==> config.mk <==
export PLATFORM = asap7
export DESIGN_NAME = rgb_fade_pwm
export DESIGN_NICKNAME = d
export VERILOG_FILES = /design/src/rtl/rgb_pwm_pkg.sv /design/src/rtl/pwm_fade_channel.sv /design/src/rtl/rgb_fade_pwm.sv
export SDC_FILE = /design/constraint.sdc
export NUM_CORES = 1
export LEC_CHECK = 0
export BUFFER_PORTS_ARGS = -buffer_cell BUFx2_ASAP7_75t_R
export CORE_MARGIN = 1
export CORE_UTILIZATION = 63
export CORNER = TC
export DETAILED_ROUTE_END_ITERATION = 8
export GPL_ROUTABILITY_DRIVEN = 0
export GPL_TIMING_DRIVEN = 0
export PLACE_DENSITY = 0.82
export SYNTH_ARGS = -nofsm -noshare
export SYNTH_HDL_FRONTEND = slang
export SYNTH_HIERARCHICAL = 1
export SYNTH_MINIMUM_KEEP_SIZE = 0
export SYNTH_SLANG_ARGS = --single-unit
==> constraint.sdc <==
# times in ps, capacitances in fF
create_clock -name i_clk -period 460 [get_ports i_clk]
set_input_delay 92 -clock i_clk [delete_from_list [all_inputs] [get_ports i_clk]]
set_output_delay 92 -clock i_clk [all_outputs]
set_load 3 [all_outputs]
==> src/rtl/rgb_pwm_pkg.sv <==
// Shared definitions for the RGB fade PWM driver: per-channel mode encoding.
package rgb_pwm_pkg;

  typedef enum logic [1:0] {
    MODE_OFF     = 2'b00,
    MODE_STATIC  = 2'b01,
    MODE_BREATHE = 2'b10,
    MODE_BLINK   = 2'b11
  } mode_t;

endpackage

==> src/rtl/pwm_fade_channel.sv <==
// One PWM channel: mode/target/level/direction state, the period shadow
// register and the duty comparator against the shared counter.
module pwm_fade_channel
  import rgb_pwm_pkg::*;
#(
  parameter int PWM_BITS  = 8,
  parameter int STEP_SIZE = 1,
  parameter bit INVERT    = 1'b1
) (
  input  logic                clk,
  input  logic                reset_n,
  input  logic                tick,
  input  logic                load,
  input  logic [PWM_BITS-1:0] cnt,
  input  logic                wr_en,
  input  mode_t               wr_mode,
  input  logic [PWM_BITS-1:0] wr_level,
  output logic                pwm
);

  localparam logic [PWM_BITS:0] STEP_EXT = (PWM_BITS + 1)'(STEP_SIZE);

  mode_t               mode, mode_nxt;
  logic [PWM_BITS-1:0] target, target_nxt;
  logic [PWM_BITS-1:0] level, level_nxt;
  logic [PWM_BITS-1:0] shadow;
  logic                dir_down, dir_nxt;
  logic [PWM_BITS:0]   sum;

  // One extra bit so the breathe ramp can never wrap past the target.
  assign sum = {1'b0, level} + STEP_EXT;

  always_comb begin
    mode_nxt   = mode;
    target_nxt = target;
    level_nxt  = level;
    dir_nxt    = dir_down;
    if (wr_en) begin
      mode_nxt   = wr_mode;
      target_nxt = wr_level;
      dir_nxt    = 1'b0;
      level_nxt  = (wr_mode == MODE_STATIC) ? wr_level : '0;
    end else if (tick) begin
      unique case (mode)
        MODE_OFF:    level_nxt = '0;
        MODE_STATIC: level_nxt = target;
        MODE_BREATHE: begin
          if (!dir_down) begin
            if (sum >= {1'b0, target}) begin
              level_nxt = target;
              dir_nxt   = 1'b1;
            end else begin
              level_nxt = sum[PWM_BITS-1:0];
            end
          end else begin
            if ({1'b0, level} <= STEP_EXT) begin
              level_nxt = '0;
              dir_nxt   = 1'b0;
            end else begin
              level_nxt = level - STEP_EXT[PWM_BITS-1:0];
            end
          end
        end
        MODE_BLINK:  level_nxt = (level == '0) ? target : '0;
        default:     level_nxt = '0;
      endcase
    end
  end

  always_ff @(posedge clk) begin
    if (!reset_n) begin
      mode     <= MODE_OFF;
      target   <= '0;
      level    <= '0;
      dir_down <= 1'b0;
      shadow   <= '0;
      pwm      <= INVERT;
    end else begin
      mode     <= mode_nxt;
      target   <= target_nxt;
      level    <= level_nxt;
      dir_down <= dir_nxt;
      // Duty only changes at the period boundary so no period is ever cut short.
      if (load) shadow <= level;
      pwm <= (cnt < shadow) ^ INVERT;
    end
  end

endmodule

==> src/rtl/rgb_fade_pwm.sv <==
// Multi-channel PWM LED driver: shared PWM counter and step prescaler,
// config write decode, and one pwm_fade_channel per output.
module rgb_fade_pwm
  import rgb_pwm_pkg::*;
#(
  parameter int CHANNELS  = 3,
  parameter int PWM_BITS  = 8,
  parameter int CH_IDX_W  = 2,
  parameter int STEP_DIV  = 300000,
  parameter int STEP_SIZE = 1,
  parameter bit INVERT    = 1'b1
) (
  input  logic                i_clk,
  input  logic                i_reset_n,
  input  logic                i_wr_valid,
  output logic                o_wr_ready,
  input  logic [CH_IDX_W-1:0] i_wr_ch,
  input  logic [1:0]          i_wr_mode,
  input  logic [PWM_BITS-1:0] i_wr_level,
  output logic                o_wr_err,
  output logic [CHANNELS-1:0] o_pwm,
  output logic                o_period_start
);

  // Config handshake: a write transfers on every posedge where
  // i_wr_valid && o_wr_ready; o_wr_ready is held high once out of reset.

  localparam int                PS_W     = (STEP_DIV > 1) ? $clog2(STEP_DIV) : 1;
  localparam logic [PS_W-1:0]   PS_LAST  = PS_W'(STEP_DIV - 1);
  localparam logic [CH_IDX_W:0] CH_LIMIT = (CH_IDX_W + 1)'(CHANNELS);

  logic [PWM_BITS-1:0] cnt;
  logic [PS_W-1:0]     prescaler;
  logic                tick;
  logic                wrap;
  logic                wr_fire;
  logic                wr_ok;

  assign tick    = (prescaler == PS_LAST);
  assign wrap    = &cnt;
  assign wr_fire = i_wr_valid && o_wr_ready;
  assign wr_ok   = wr_fire && ({1'b0, i_wr_ch} < CH_LIMIT);

  always_ff @(posedge i_clk) begin
    if (!i_reset_n) begin
      cnt            <= '0;
      prescaler      <= '0;
      o_wr_ready     <= 1'b0;
      o_wr_err       <= 1'b0;
      o_period_start <= 1'b0;
    end else begin
      cnt            <= cnt + 1'b1;
      prescaler      <= tick ? '0 : prescaler + 1'b1;
      o_wr_ready     <= 1'b1;
      o_wr_err       <= wr_fire && !wr_ok;
      o_period_start <= (cnt == '0);
    end
  end

  for (genvar c = 0; c < CHANNELS; c++) begin : g_ch
    pwm_fade_channel #(
      .PWM_BITS (PWM_BITS),
      .STEP_SIZE(STEP_SIZE),
      .INVERT   (INVERT)
    ) u_ch (
      .clk     (i_clk),
      .reset_n (i_reset_n),
      .tick    (tick),
      .load    (wrap),
      .cnt     (cnt),
      .wr_en   (wr_ok && (i_wr_ch == CH_IDX_W'(c))),
      .wr_mode (mode_t'(i_wr_mode)),
      .wr_level(i_wr_level),
      .pwm     (o_pwm[c])
    );
  end

endmodule

# == Word-level counts from Yosys, hierarchy flattened ==
# Cells that the tools add are included.
# totals
input_bits,15
register_bits,114
# classes
bitwise,4
reduce_logical,26
n_lt_le_gt_ge,10
n_mux,32
n_addsub,8
n_eq_ne,13
# ops
operator,count
$mux 8,19
$pmux 8 s4,3
$logic_not 8->1,4
$add 8x1->9 const B,3
$ge 9x8->1,3
$le 8x1->1 const B,3
$lt 8x8->1,3
$sub 8x1->8 const B,3
$add 19x1->19 const B,1
$eq 19x19->1 const B,1
$eq 2x2->1 const B,7
$eq 2x1->1 const B,5
$mux 1,10
$add 8x1->8 const B,1
$logic_not 2->1,4
$reduce_and 8->1,1
$reduce_or 2->1,4
$logic_and 1x1->1,6
$reduce_and 2->1,3
$reduce_bool 2->1,3
$not 1->1,4
$lt 2x2->1 const B,1
$logic_not 1->1,1

# == Logic depth before layout (Yosys ltp) ==
# Gate-level depths: netlist (run 1).
# depth
depth_word,7
depth_mapped,12
ltp_nobuf,10

# == By module ==
# The synthesis (run 1) kept the hierarchy.
# by_module_without_submodules
mod,cells_per_inst,instances,area_per_inst_um2
pwm_fade_channel,270,3,32.557
rgb_fade_pwm,147,1,19.712

# == Least setup slack after synthesis (run 1) ==
# No wires, ideal clock.
# synth_timing
path_kind,reg2reg
startpoint,register prescaler[0]
endpoint,register g_ch[1].u_ch.level[2]
setup_slack_ps,37.4
path_stages_with_launch,11
setup_time_ps,20.3
arrival_ps,402.3
synth_period_minus_slack_ps,422.6
path_cell_list,DFFHQNx1 > OR5x1 > BUFx6f > OR4x1 > BUFx2 > INVx1 > NOR2x1 > NAND2x1 > AND2x2 > AND5x1 > AO221x2
# synth_between
elab_chain_cells,2
# synth_lines
item,line_no,text
start: declaration,rgb_fade_pwm.sv:33,logic [PS_W-1:0] prescaler;
start signal: assignment,rgb_fade_pwm.sv:53,prescaler <= tick ? '0 : prescaler + 1'b1;
$eq 19x19->1,rgb_fade_pwm.sv:39,assign tick = (prescaler == PS_LAST);
via tick,rgb_fade_pwm.sv:34,logic tick;
$reduce_bool 2->1 (no line),n/a,
end signal: assignment,pwm_fade_channel.sv:81,level <= level_nxt;
end: declaration,pwm_fade_channel.sv:25,"logic [PWM_BITS-1:0] level, level_nxt;"
# The timed path passes the listed nets, and every way through them passes these cells.
# A chain may end at the register's enable or synchronous reset.

# == Worst setup path after layout (run 1) ==
# layout_timing
startpoint,register prescaler[0]
endpoint,register g_ch[0].u_ch.level[0]
# layout_between
elab_chain_cells,2
# layout_lines
item,line_no
$eq 19x19->1,rgb_fade_pwm.sv:39
via tick,rgb_fade_pwm.sv:34
$reduce_bool 2->1 (no line),n/a
end signal: assignment,pwm_fade_channel.sv:81
end: declaration,pwm_fade_channel.sv:25
# The timed path passes the listed nets, and every way through them passes these cells.

==> results of run 1 <==
placed cells by master, fill, tap and decap left out, types with 7 or more instances in the layout:
cell type / n
MAJx2: 15
OA21x2: 27
NOR2x1: 10
BUFx10: 20
XNOR2x2: 23
AO221x1: 30
AO221x2: 9
NAND2x1: 123
AND2x2: 24
NOR3x1: 9
OA211x2: 93
AO21x1: 49
AND3x1: 51
BUFx4: 7
XOR2x2: 13
OAI21x1: 15
DFFHQNx1: 114
BUFx6f: 14
BUFx2: 61
OR3x1: 32
AND5x1: 8
OR2x2: 17
AND4x1: 27
OR5x1: 9
AO32x1: 12
INVx1: 117
path summary, 6_finish.rpt:
path | from | to | slack (ps)
max | prescaler[0] | g_ch[0].u_ch/level[0] | 17
min | i_reset_n | o_wr_ready | 27
max reg2reg | prescaler[0] | g_ch[0].u_ch/level[0] | 17
min reg2reg | prescaler[4] | prescaler[4] | 68
registers in the layout, summed over array words and instances, names as in the netlist:
| signal | count |
|---|---|
| o_wr_err | 1 |
| o_wr_ready | 1 |
| g_ch.u_ch/target | 24 |
| g_ch.u_ch/mode | 6 |
| g_ch.u_ch/pwm | 3 |
| o_period_start | 1 |
| prescaler | 19 |
| cnt | 8 |
| g_ch.u_ch/shadow | 24 |
| g_ch.u_ch/level | 24 |
| g_ch.u_ch/dir_down | 3 |
power groups by stage:
stage	Clock, uW	Combinational [uW]	Sequential [uW]
after CTS	402	140	313
after global routing	412	147	313
after global placement	0	138	321
after detailed placement	0	139	322
after floorplan	0	120	320
final	402	141	313
layout make-up:
type / count / area, um2
fillers: 967 / 55.5
plain buffers: 67 / 6.71
clock buffers: 26 / 5.69
clock inverters: 6 / 0.554
multi-input cells: 658 / 72.5
inverters: 118 / 5.18
flip-flops and latches: 114 / 33.2
repair buffers: 20 / 1.46
well taps: 100 / 2.92
layer usage:
metal,routed length [um],share of wire,vias to the layer above
M7,1,0.00039,-
M6,0,0,2
M5,42,0.016,2
M4,335,0.13,53
M3,1260,0.50,726
M2,908,0.36,4955
M1,-,-,3520
cells by family (layout without fill, tap and decap cells):
| family | Yosys count | count (layout) | share of synthesized area |
|---|---|---|---|
| compound gates | 262 | 262 | 0.269 |
| buf+inv | 185 | 237 | 0.101 |
| flops | 114 | 114 | 0.283 |
| simple gates | 342 | 342 | 0.275 |
| xor+xnor | 36 | 36 | 0.0492 |
| fa+ha+maj | 18 | 18 | 0.0220 |
metrics by stage:
stage	TNS, ps	instances	hold WS, ps	instance area [um2]
2_1_floorplan	0	957	63.5	117
3_3_place_gp	-176	1077	66.3	122
3_5_place_dp	-167	1077	66.4	122
4_1_cts	0	1109	28.3	128
5_1_grt	0	1109	24.0	128
6_report	0	1109	27.4	128
worst reg2reg max path, stage delays in order (launching register included):
cell and delay [ps]:
DFFHQNx1 68, OR5x1 50, BUFx6f 24, OR4x1 63
BUFx3 42, INVx2 30, NOR2x2 38, BUFx6f 33
AO221x1 36, OA211x2 33, OA21x2 20
repair_timing:
action | in CTS | in global routing
resized for setup | 4 | 1
setup endpoints to repair | 23 | 13
hold endpoints to repair | 0 | 0
hold buffers | 0 | 0
==> results.py, run 1 <==
metrics = {
    "outcome": {
        "status": "complete, no violations",
    },
    "sta": {
        "setup_violations": 0,
        "fin_crit_ps": 443,
        "fmax_mhz": 2260,
        "worstMarginPinSlew_ps": 82.8,
        "final.period_utilization": 0.962,
        "hold_viol": 0,
        "skew_ps": 5.42,
        "final_max_slew_viol_count": 0,
        "slew_headroom": 0.741,
        "worst_slack_ps": 17.4,
        "rsz0062_at_grt": "false",
    },
    "grt": {
        "grt_busiest_layer": "M2",
        "grt_pass1_wl_mm": 4.08,
        "grt-ovfl-total": 0,
        "track_usage": 0.128,
        "grtUsagem3": 0.259,
        "grt_pass1_vias": 8282,
        "grt_use_m4": 0.0306,
        "use_m2": 0.304,
        "grt_start_max_net_pins": 17,
    },
    "synth": {
        "avgSynthCellArea_um2": 0.123,
        "synth.yosys.seq_area_share": 0.283,
        "synth.yosys.warnings": 35,
        "postSynthCellCount": 957,
        "synthArstFlopShare": 0,
        "synth.net_count": 975,
        "synth_ff_type": "DFFHQNx1",
        "ys_top_cells_by_count": "NAND2x1, INVx1, DFFHQNx1, OA211x2, AND3x1",
        "yosys.cell_count.top_type": "NAND2x1",
        "syn_area_um2": 117,
        "synth.area.top_cells": "DFFHQNx1, OA211x2, NAND2x1",
        "synth_seq_cells": 114,
        "synthDistinctLibCells": 43,
        "yosysTopAreaCellShare": 0.283,
        "synth_top_area_cell": "DFFHQNx1",
    },
    "route": {
        "drt_iter0_drc": 348,
        "via_count": 9258,
        "drtPass1Iterations": 4,
        "drc": 0,
        "drt-total-wl_mm": 2.55,
        "post_drt_wl_per_cell_um": 2.30,
        "drtAntennaViolNets": 0,
        "vias_per_cell": 8.35,
    },
    "placement": {
        "dp_slack_ps": -14.9,
        "dpl.hpwl_mm": 1.85,
        "numPortBuffers": 20,
    },
    "clock_tree": {
        "cts_buffers": 17,
        "clockRootBuffer": "BUFx4",
        "cts_setup_buffers": 0,
        "clk_pin_slew_worst_paths_ps": 15,
        "cts_tree": "done",
        "htreeDepth": 4,
        "clkLatencyLatePin_ps": 84,
        "cts_sinks": 114,
        "cts_buffer_depth": 2,
    },
    "worst_setup_path": {
        "cp_top_family": "simple AND/OR/NAND/NOR gates",
        "endpoint_kind": "flip-flop",
        "cp-start-kind": "flip-flop",
        "slowest_stage": "DFFHQNx1",
        "cp_max_fo": 10,
        "critPathKind": "reg -> reg",
        "path_cells": "OR5x1 > BUFx6f > OR4x1 > BUFx3 > INVx2 > NOR2x2 > BUFx6f > AO221x1 > OA211x2 > OA21x2",
        "slowest_delay_ps": 68,
        "cp_common_cell": "BUFx6f",
        "path_depth": 10,
        "cp.arrival_ps": 520,
        "path_buf_inv": 4,
        "rr_worst_depth": 10,
        "cp_data_required_time_ps": 538,
    },
    "layout": {
        "post-route-util": 0.698,
        "diodes": 0,
        "fin_nets": 1014,
        "drive_above_1_share": 0.373,
        "syn_to_final_growth_pct": 9.22,
    },
    "die": {
        "io_pins": 21,
        "core_area_um2": 184,
        "die_area_um2": 245,
        "fp.dieH_um": 15.7,
        "row_count": 50,
        "start_util": 0.639,
        "die_w_um": 15.7,
    },
    "pwr": {
        "pwr-share-clk": 0.470,
        "cellPowerDensity_nw_per_um2": 6680,
        "ir_drop_v": 0.00261,
        "p_int_uw": 638,
        "power_frac_seq": 0.365,
        "leakage_uw": 0.131,
        "fin_total_pwr_uw": 856,
        "comb_power_share": 0.165,
        "power.switching_uw": 218,
        "swShare": 0.255,
    },
    "hold_path": {
        "hold_path_class": "in -> reg",
        "hold-path-cell-count": 1,
    },
    "run": {
        "max-cap-violations": 0,
    },
}
Note: power is estimated with default switching activity, not from simulation.
==> run 2, diff against run 1 <==
- clock period: 460 -> 440 ps (I/O delays scaled with it)
==> run 2 against run 1 <==
Sequential share of layout area down 0.11 points. Clock-buffer cell count unchanged. Register-to-register slack worse by 6 ps. Total power up 4.8%. Cell area is 0.43% higher. Combinational power is 6% higher. Global-route usage stayed put. Non-clock buffer count is 6 higher. Critical endpoint is now g_ch[2].u_ch/level[6]. Largest cell class unchanged. Highest routed layer is now M5.
==> results.py, run 2 (synthesized netlist as in run 1, its figures left out) <==
metrics = {
    "sta": {
        "hold_viol": 0,
        "rsz0062_at_grt": "false",
        "setup_violations": 0,
        "fin_crit_ps": 428,
        "fmax_mhz": 2330,
        "final.period_utilization": 0.973,
        "hold_slack_ps": 23.6,
        "fin_setup_tns_ps": 0,
        "final_max_slew_viol_count": 0,
        "worstMarginPinSlew_ps": 84.9,
        "skew_ps": 5.42,
        "slew_headroom": 0.735,
    },
    "route": {
        "drtPass1Iterations": 4,
        "vias_per_cell": 8.36,
        "routed-wl-m3_mm": 1.28,
        "post_drt_wl_per_cell_um": 2.31,
        "top_layer_used": "M5",
        "drt_iter0_drc": 331,
        "wl_m2_um": 932,
        "drt-total-wl_mm": 2.58,
        "via_count": 9326,
        "drtAntennaViolNets": 0,
        "drc": 0,
        "wl_m4_um": 316,
    },
    "clock_tree": {
        "cts_buffer_depth": 2,
        "clkLatencyLatePin_ps": 84,
        "cts_sinks": 114,
        "cts_buffers": 17,
        "htreeDepth": 4,
        "clockRootBuffer": "BUFx4",
        "cts_tree": "done",
        "clk_pin_slew_worst_paths_ps": 14,
        "cts-hold-fix-buffers": 0,
    },
    "die": {
        "start_util": 0.639,
        "die_area_um2": 245,
        "io_pins": 21,
        "row_count": 50,
        "die_w_um": 15.7,
        "core_area_um2": 184,
        "fp.dieH_um": 15.7,
    },
    "pwr": {
        "leakage_uw": 0.132,
        "ir_drop_v": 0.00274,
        "cellPowerDensity_nw_per_um2": 6970,
    },
    "worst_setup_path": {
        "critPathKind": "reg -> reg",
        "cp.arrival_ps": 498,
        "cp_data_required_time_ps": 510,
        "slowest_delay_ps": 53,
        "endpoint_kind": "flip-flop",
        "cp_max_fo": 10,
        "path_cells": "BUFx6f > OR5x1 > BUFx6f > OR3x1 > INVx1 > FAx1 > INVx1 > AND4x1 > AO31x2 > BUFx12f > OA21x2 > AO221x2",
        "cp-start-kind": "flip-flop",
        "slowest_stage": "DFFHQNx1",
    },
    "layout": {
        "diodes": 0,
        "drive_above_1_share": 0.377,
        "layout_common_cells": "NAND2x1, INVx1, DFFHQNx1",
        "multi_input_area_um2": 72.5,
        "reg.largest.list": "g_ch.u_ch/level: 24 flops, g_ch.u_ch/shadow: 24 flops, g_ch.u_ch/target: 24 flops",
        "fin_nets": 1020,
        "regArea_um2": 33.2,
        "syn_to_final_growth_pct": 9.69,
        "final_common_cell": "NAND2x1",
        "final_cell_count_no_fill": 1115,
        "fillers": 967,
    },
    "grt": {
        "track_usage": 0.128,
        "grt_start_max_net_pins": 17,
        "grt-ovfl-total": 0,
        "grt_pass1_wl_mm": 4.08,
        "grt_pass1_vias": 8282,
    },
    "placement": {
        "dpl.cell_count": 1077,
        "numPortBuffers": 20,
        "dpl.hpwl_mm": 1.85,
    },
    "run": {
        "max-cap-violations": 0,
    },
    "hold_path": {
        "hold_path_class": "in -> reg",
    },
    "outcome": {
        "status": "complete, no violations",
    },
}
-- run 2: worst paths after layout --
check                         from  cells after the start  slack (ps)                     to
max reg2reg  g_ch[2].u_ch/level[4]                     12          12  g_ch[2].u_ch/level[6]
min                      i_reset_n                      1          24             o_wr_ready
max          g_ch[2].u_ch/level[4]                     12          12  g_ch[2].u_ch/level[6]
min reg2reg           prescaler[4]                      2          68           prescaler[4]
-- run 2: worst max-delay path, delay by kind of cell (launching register included) --
kind                     cells  cell delay (ps)
AO/OA/AOI/OAI                3               80
buffers and inverters        5              105
flip-flops                   1               53
AND/OR/NAND/NOR              3              124
adder cells (fa/ha/maj)      1               45
-- run 2: final cells by class --
class	instances	share of cell area
Multi-Input combinational cell	658	0.563
Sequential cell	114	0.258
Buffer	67	0.0521
Clock buffer	26	0.0442
Inverter	118	0.0403
Tap cell	100	0.0226
Timing Repair Buffer	26	0.0154
Clock inverter	6	0.00430
-- run 2: stage by stage --
| stage | total power, uW | util | setup WS (ps) | area, um2 |
|---|---|---|---|---|
| floorplan | 460 | - | 17.4 | 117 |
| global placement | 481 | 0.663 | -34.7 | 122 |
| detailed placement | 482 | 0.663 | -34.9 | 122 |
| CTS | 894 | 0.698 | 2.21 | 128 |
| global route | 914 | 0.701 | 1.42 | 129 |
| finish | 898 | 0.701 | 11.7 | 129 |
-- run 2: timing repair --
| action | CTS | global route |
|---|---|---|
| setup endpoints to repair | 24 | 23 |
| pin swaps | 0 | 5 |
| setup buffers | 0 | 6 |
| resized for setup | 5 | 2 |
-- run 2: per-layer routing --
layer / GRT usage / vias up
M7: 0 / -
M6: 0 / 0
M5: 0.0281 / 0
M4: 0.0306 / 61
M3: 0.259 / 685
M2: 0.304 / 5048
M1: - / 3532
-- run 2: where the power goes --
group	switching [uW]	leakage (uW)	internal [uW]
Combinational	77.3	0.0972	73.0
Clock	142	0.00928	278
Sequential	8.84	0.0251	318
==> run 3, diff against run 2 <==
- BUFFER_PORTS_ARGS: -buffer_cell BUFx2_ASAP7_75t_R -> -buffer_cell BUFx3_ASAP7_75t_R
- CORE_UTILIZATION: 63 -> 65
- PLACE_DENSITY: 0.82 -> 0.85
- clock period: 440 -> 495 ps (I/O delays scaled with it)
==> run 3 against run 2 <==
Non-clock buffer count down 6. Clock power shrank 22%. Global-route usage down 0.33 points. Largest power group unchanged. Critical endpoint is now g_ch[2].u_ch/level[7]. Clock-buffer cell count down 7. Combinational power down 12%. Critical path type unchanged. Cell count is 0.72% lower. Maximum frequency shrank 11%. Critical path depth shrank 2.
==> results.py, run 3 (synthesized netlist as in run 1, its figures left out) <==
metrics = {
    "sta": {
        "worst_slack_ps": 11.5,
        "fin_crit_ps": 483,
        "final_max_slew_viol_count": 0,
        "slew_headroom": 0.722,
        "fin_setup_tns_ps": 0,
        "fmax_mhz": 2070,
        "skew_ps": 6.68,
        "setup_violations": 0,
        "final.period_utilization": 0.977,
        "worstMarginPinSlew_ps": 89.0,
        "hold_viol": 0,
        "rsz0062_at_grt": "true",
    },
    "placement": {
        "dpl.hpwl_mm": 1.79,
        "placed_area_um2": 122,
        "dpl.cell_count": 1075,
        "numPortBuffers": 20,
        "dp_slack_ps": 17.7,
    },
    "clock_tree": {
        "cts_tree": "done",
        "cts_buffer_depth": 2,
        "cts_sinks": 114,
        "cts_setup_buffers": 0,
        "clkLatencyLatePin_ps": 85,
        "cts_buffers": 17,
        "htreeDepth": 4,
        "cts-hold-fix-buffers": 0,
        "clockRootBuffer": "BUFx4",
        "clk_pin_slew_worst_paths_ps": 17,
        "postCtsResizedCells": 0,
    },
    "worst_setup_path": {
        "cp_max_fo": 10,
        "slowest_stage": "DFFHQNx1",
        "cp_common_cell": "BUFx6f",
        "cp.arrival_ps": 560,
        "path_cells": "OR5x1 > BUFx6f > OR4x1 > BUFx2 > INVx1 > NOR2x1 > BUFx6f > AO221x1 > AO32x1 > AO21x1",
        "rr_worst_depth": 10,
        "slowest_delay_ps": 68,
        "cp_data_required_time_ps": 571,
        "critPathKind": "reg -> reg",
        "endpoint_kind": "flip-flop",
        "cp-start-kind": "flip-flop",
    },
    "pwr": {
        "cellPowerDensity_nw_per_um2": 5880,
        "ir_drop_v": 0.00335,
        "leakage_uw": 0.130,
    },
    "route": {
        "wl_m2_um": 898,
        "via_count": 9289,
        "post_drt_wl_per_cell_um": 2.27,
        "drt-total-wl_mm": 2.51,
        "wl_m4_um": 325,
        "drtAntennaViolNets": 0,
        "vias_per_cell": 8.39,
        "drtPass1Iterations": 4,
        "routed-wl-m3_mm": 1.25,
        "drc": 0,
        "drt_iter0_drc": 339,
    },
    "layout": {
        "layout_common_cells": "NAND2x1, INVx1, DFFHQNx1",
        "final_cell_count_no_fill": 1107,
        "reg.largest.list": "g_ch.u_ch/level: 24 flops, g_ch.u_ch/shadow: 24 flops, g_ch.u_ch/target: 24 flops",
        "final_cell_area_um2": 128,
        "final_common_cell": "NAND2x1",
        "diodes": 0,
        "drive_above_1_share": 0.369,
        "fin_nets": 1014,
        "fillers": 931,
        "syn_to_final_growth_pct": 8.90,
    },
    "hold_path": {
        "hold_path_class": "in -> reg",
        "hold-path-cell-count": 1,
    },
    "grt": {
        "grt_pass1_wl_mm": 3.95,
        "track_usage": 0.125,
        "grt_pass1_vias": 8097,
        "grt_start_max_net_pins": 17,
        "grt-ovfl-total": 0,
    },
    "die": {
        "die_w_um": 15.4,
        "row_count": 49,
        "core_area_um2": 177,
        "fp.dieH_um": 15.4,
        "die_area_um2": 238,
        "io_pins": 21,
        "start_util": 0.663,
    },
    "outcome": {
        "status": "complete, no violations",
    },
    "run": {
        "max-cap-violations": 0,
    },
}
## run 3: where the power goes
| group | switching (uW) | leakage [uW] | internal [uW] | total [uW] |
|---|---|---|---|---|
| registers | 7.85 | 0.0251 | 282 | 290 |
| clock network | 142 | 0.00786 | 187 | 329 |
| logic | 68.0 | 0.0966 | 63.9 | 132 |
| total | 218 | 0.130 | 533 | 751 |
## run 3: through the flow
step | hold WS [ps] | power (uW) | util
2_1_floorplan | 63.5 | 409 | -
3_3_place_gp | 66.3 | 428 | 0.689
4_1_cts | 27.4 | 751 | 0.722
6_report | 28.1 | 751 | 0.722
5_1_grt | 24.8 | 766 | 0.722
3_5_place_dp | 67.3 | 428 | 0.689
## run 3: worst paths after layout
| kind | start | endpoint | slack [ps] |
|---|---|---|---|
| worst min register to register | prescaler[4] | prescaler[4] | 67 |
| worst max register to register | prescaler[0] | g_ch[2].u_ch/level[7] | 12 |
| worst min-delay path | i_reset_n | o_wr_ready | 28 |
| worst max-delay path | prescaler[0] | g_ch[2].u_ch/level[7] | 12 |
## run 3: cell type report
type	count	area [um2]	area share
flip-flops and latches	114	33.2	0.260
inverters	118	5.16	0.0404
plain buffers	67	6.69	0.0523
well taps	98	2.86	0.0224
multi-input cells	658	72.3	0.565
clock buffers	19	4.01	0.0314
repair buffers	20	1.75	0.0137
clock inverters	13	1.84	0.0144
## run 3: metal layers
metal,global-route usage,share of wire,up-vias
M4,0.0290,0.13,44
M3,0.250,0.50,746
M5,0.0222,0.014,0
M6,0,0,0
M2,0.305,0.36,4979
M1,-,-,3520
M7,0,0,-
## run 3: worst max-delay path: cells and delay by family (launching register included)
family	cells	cell delay [ps]
AND/OR/NAND/NOR	3	165
AO/OA/AOI/OAI	3	87
buffers and inverters	4	149
flip-flops	1	68
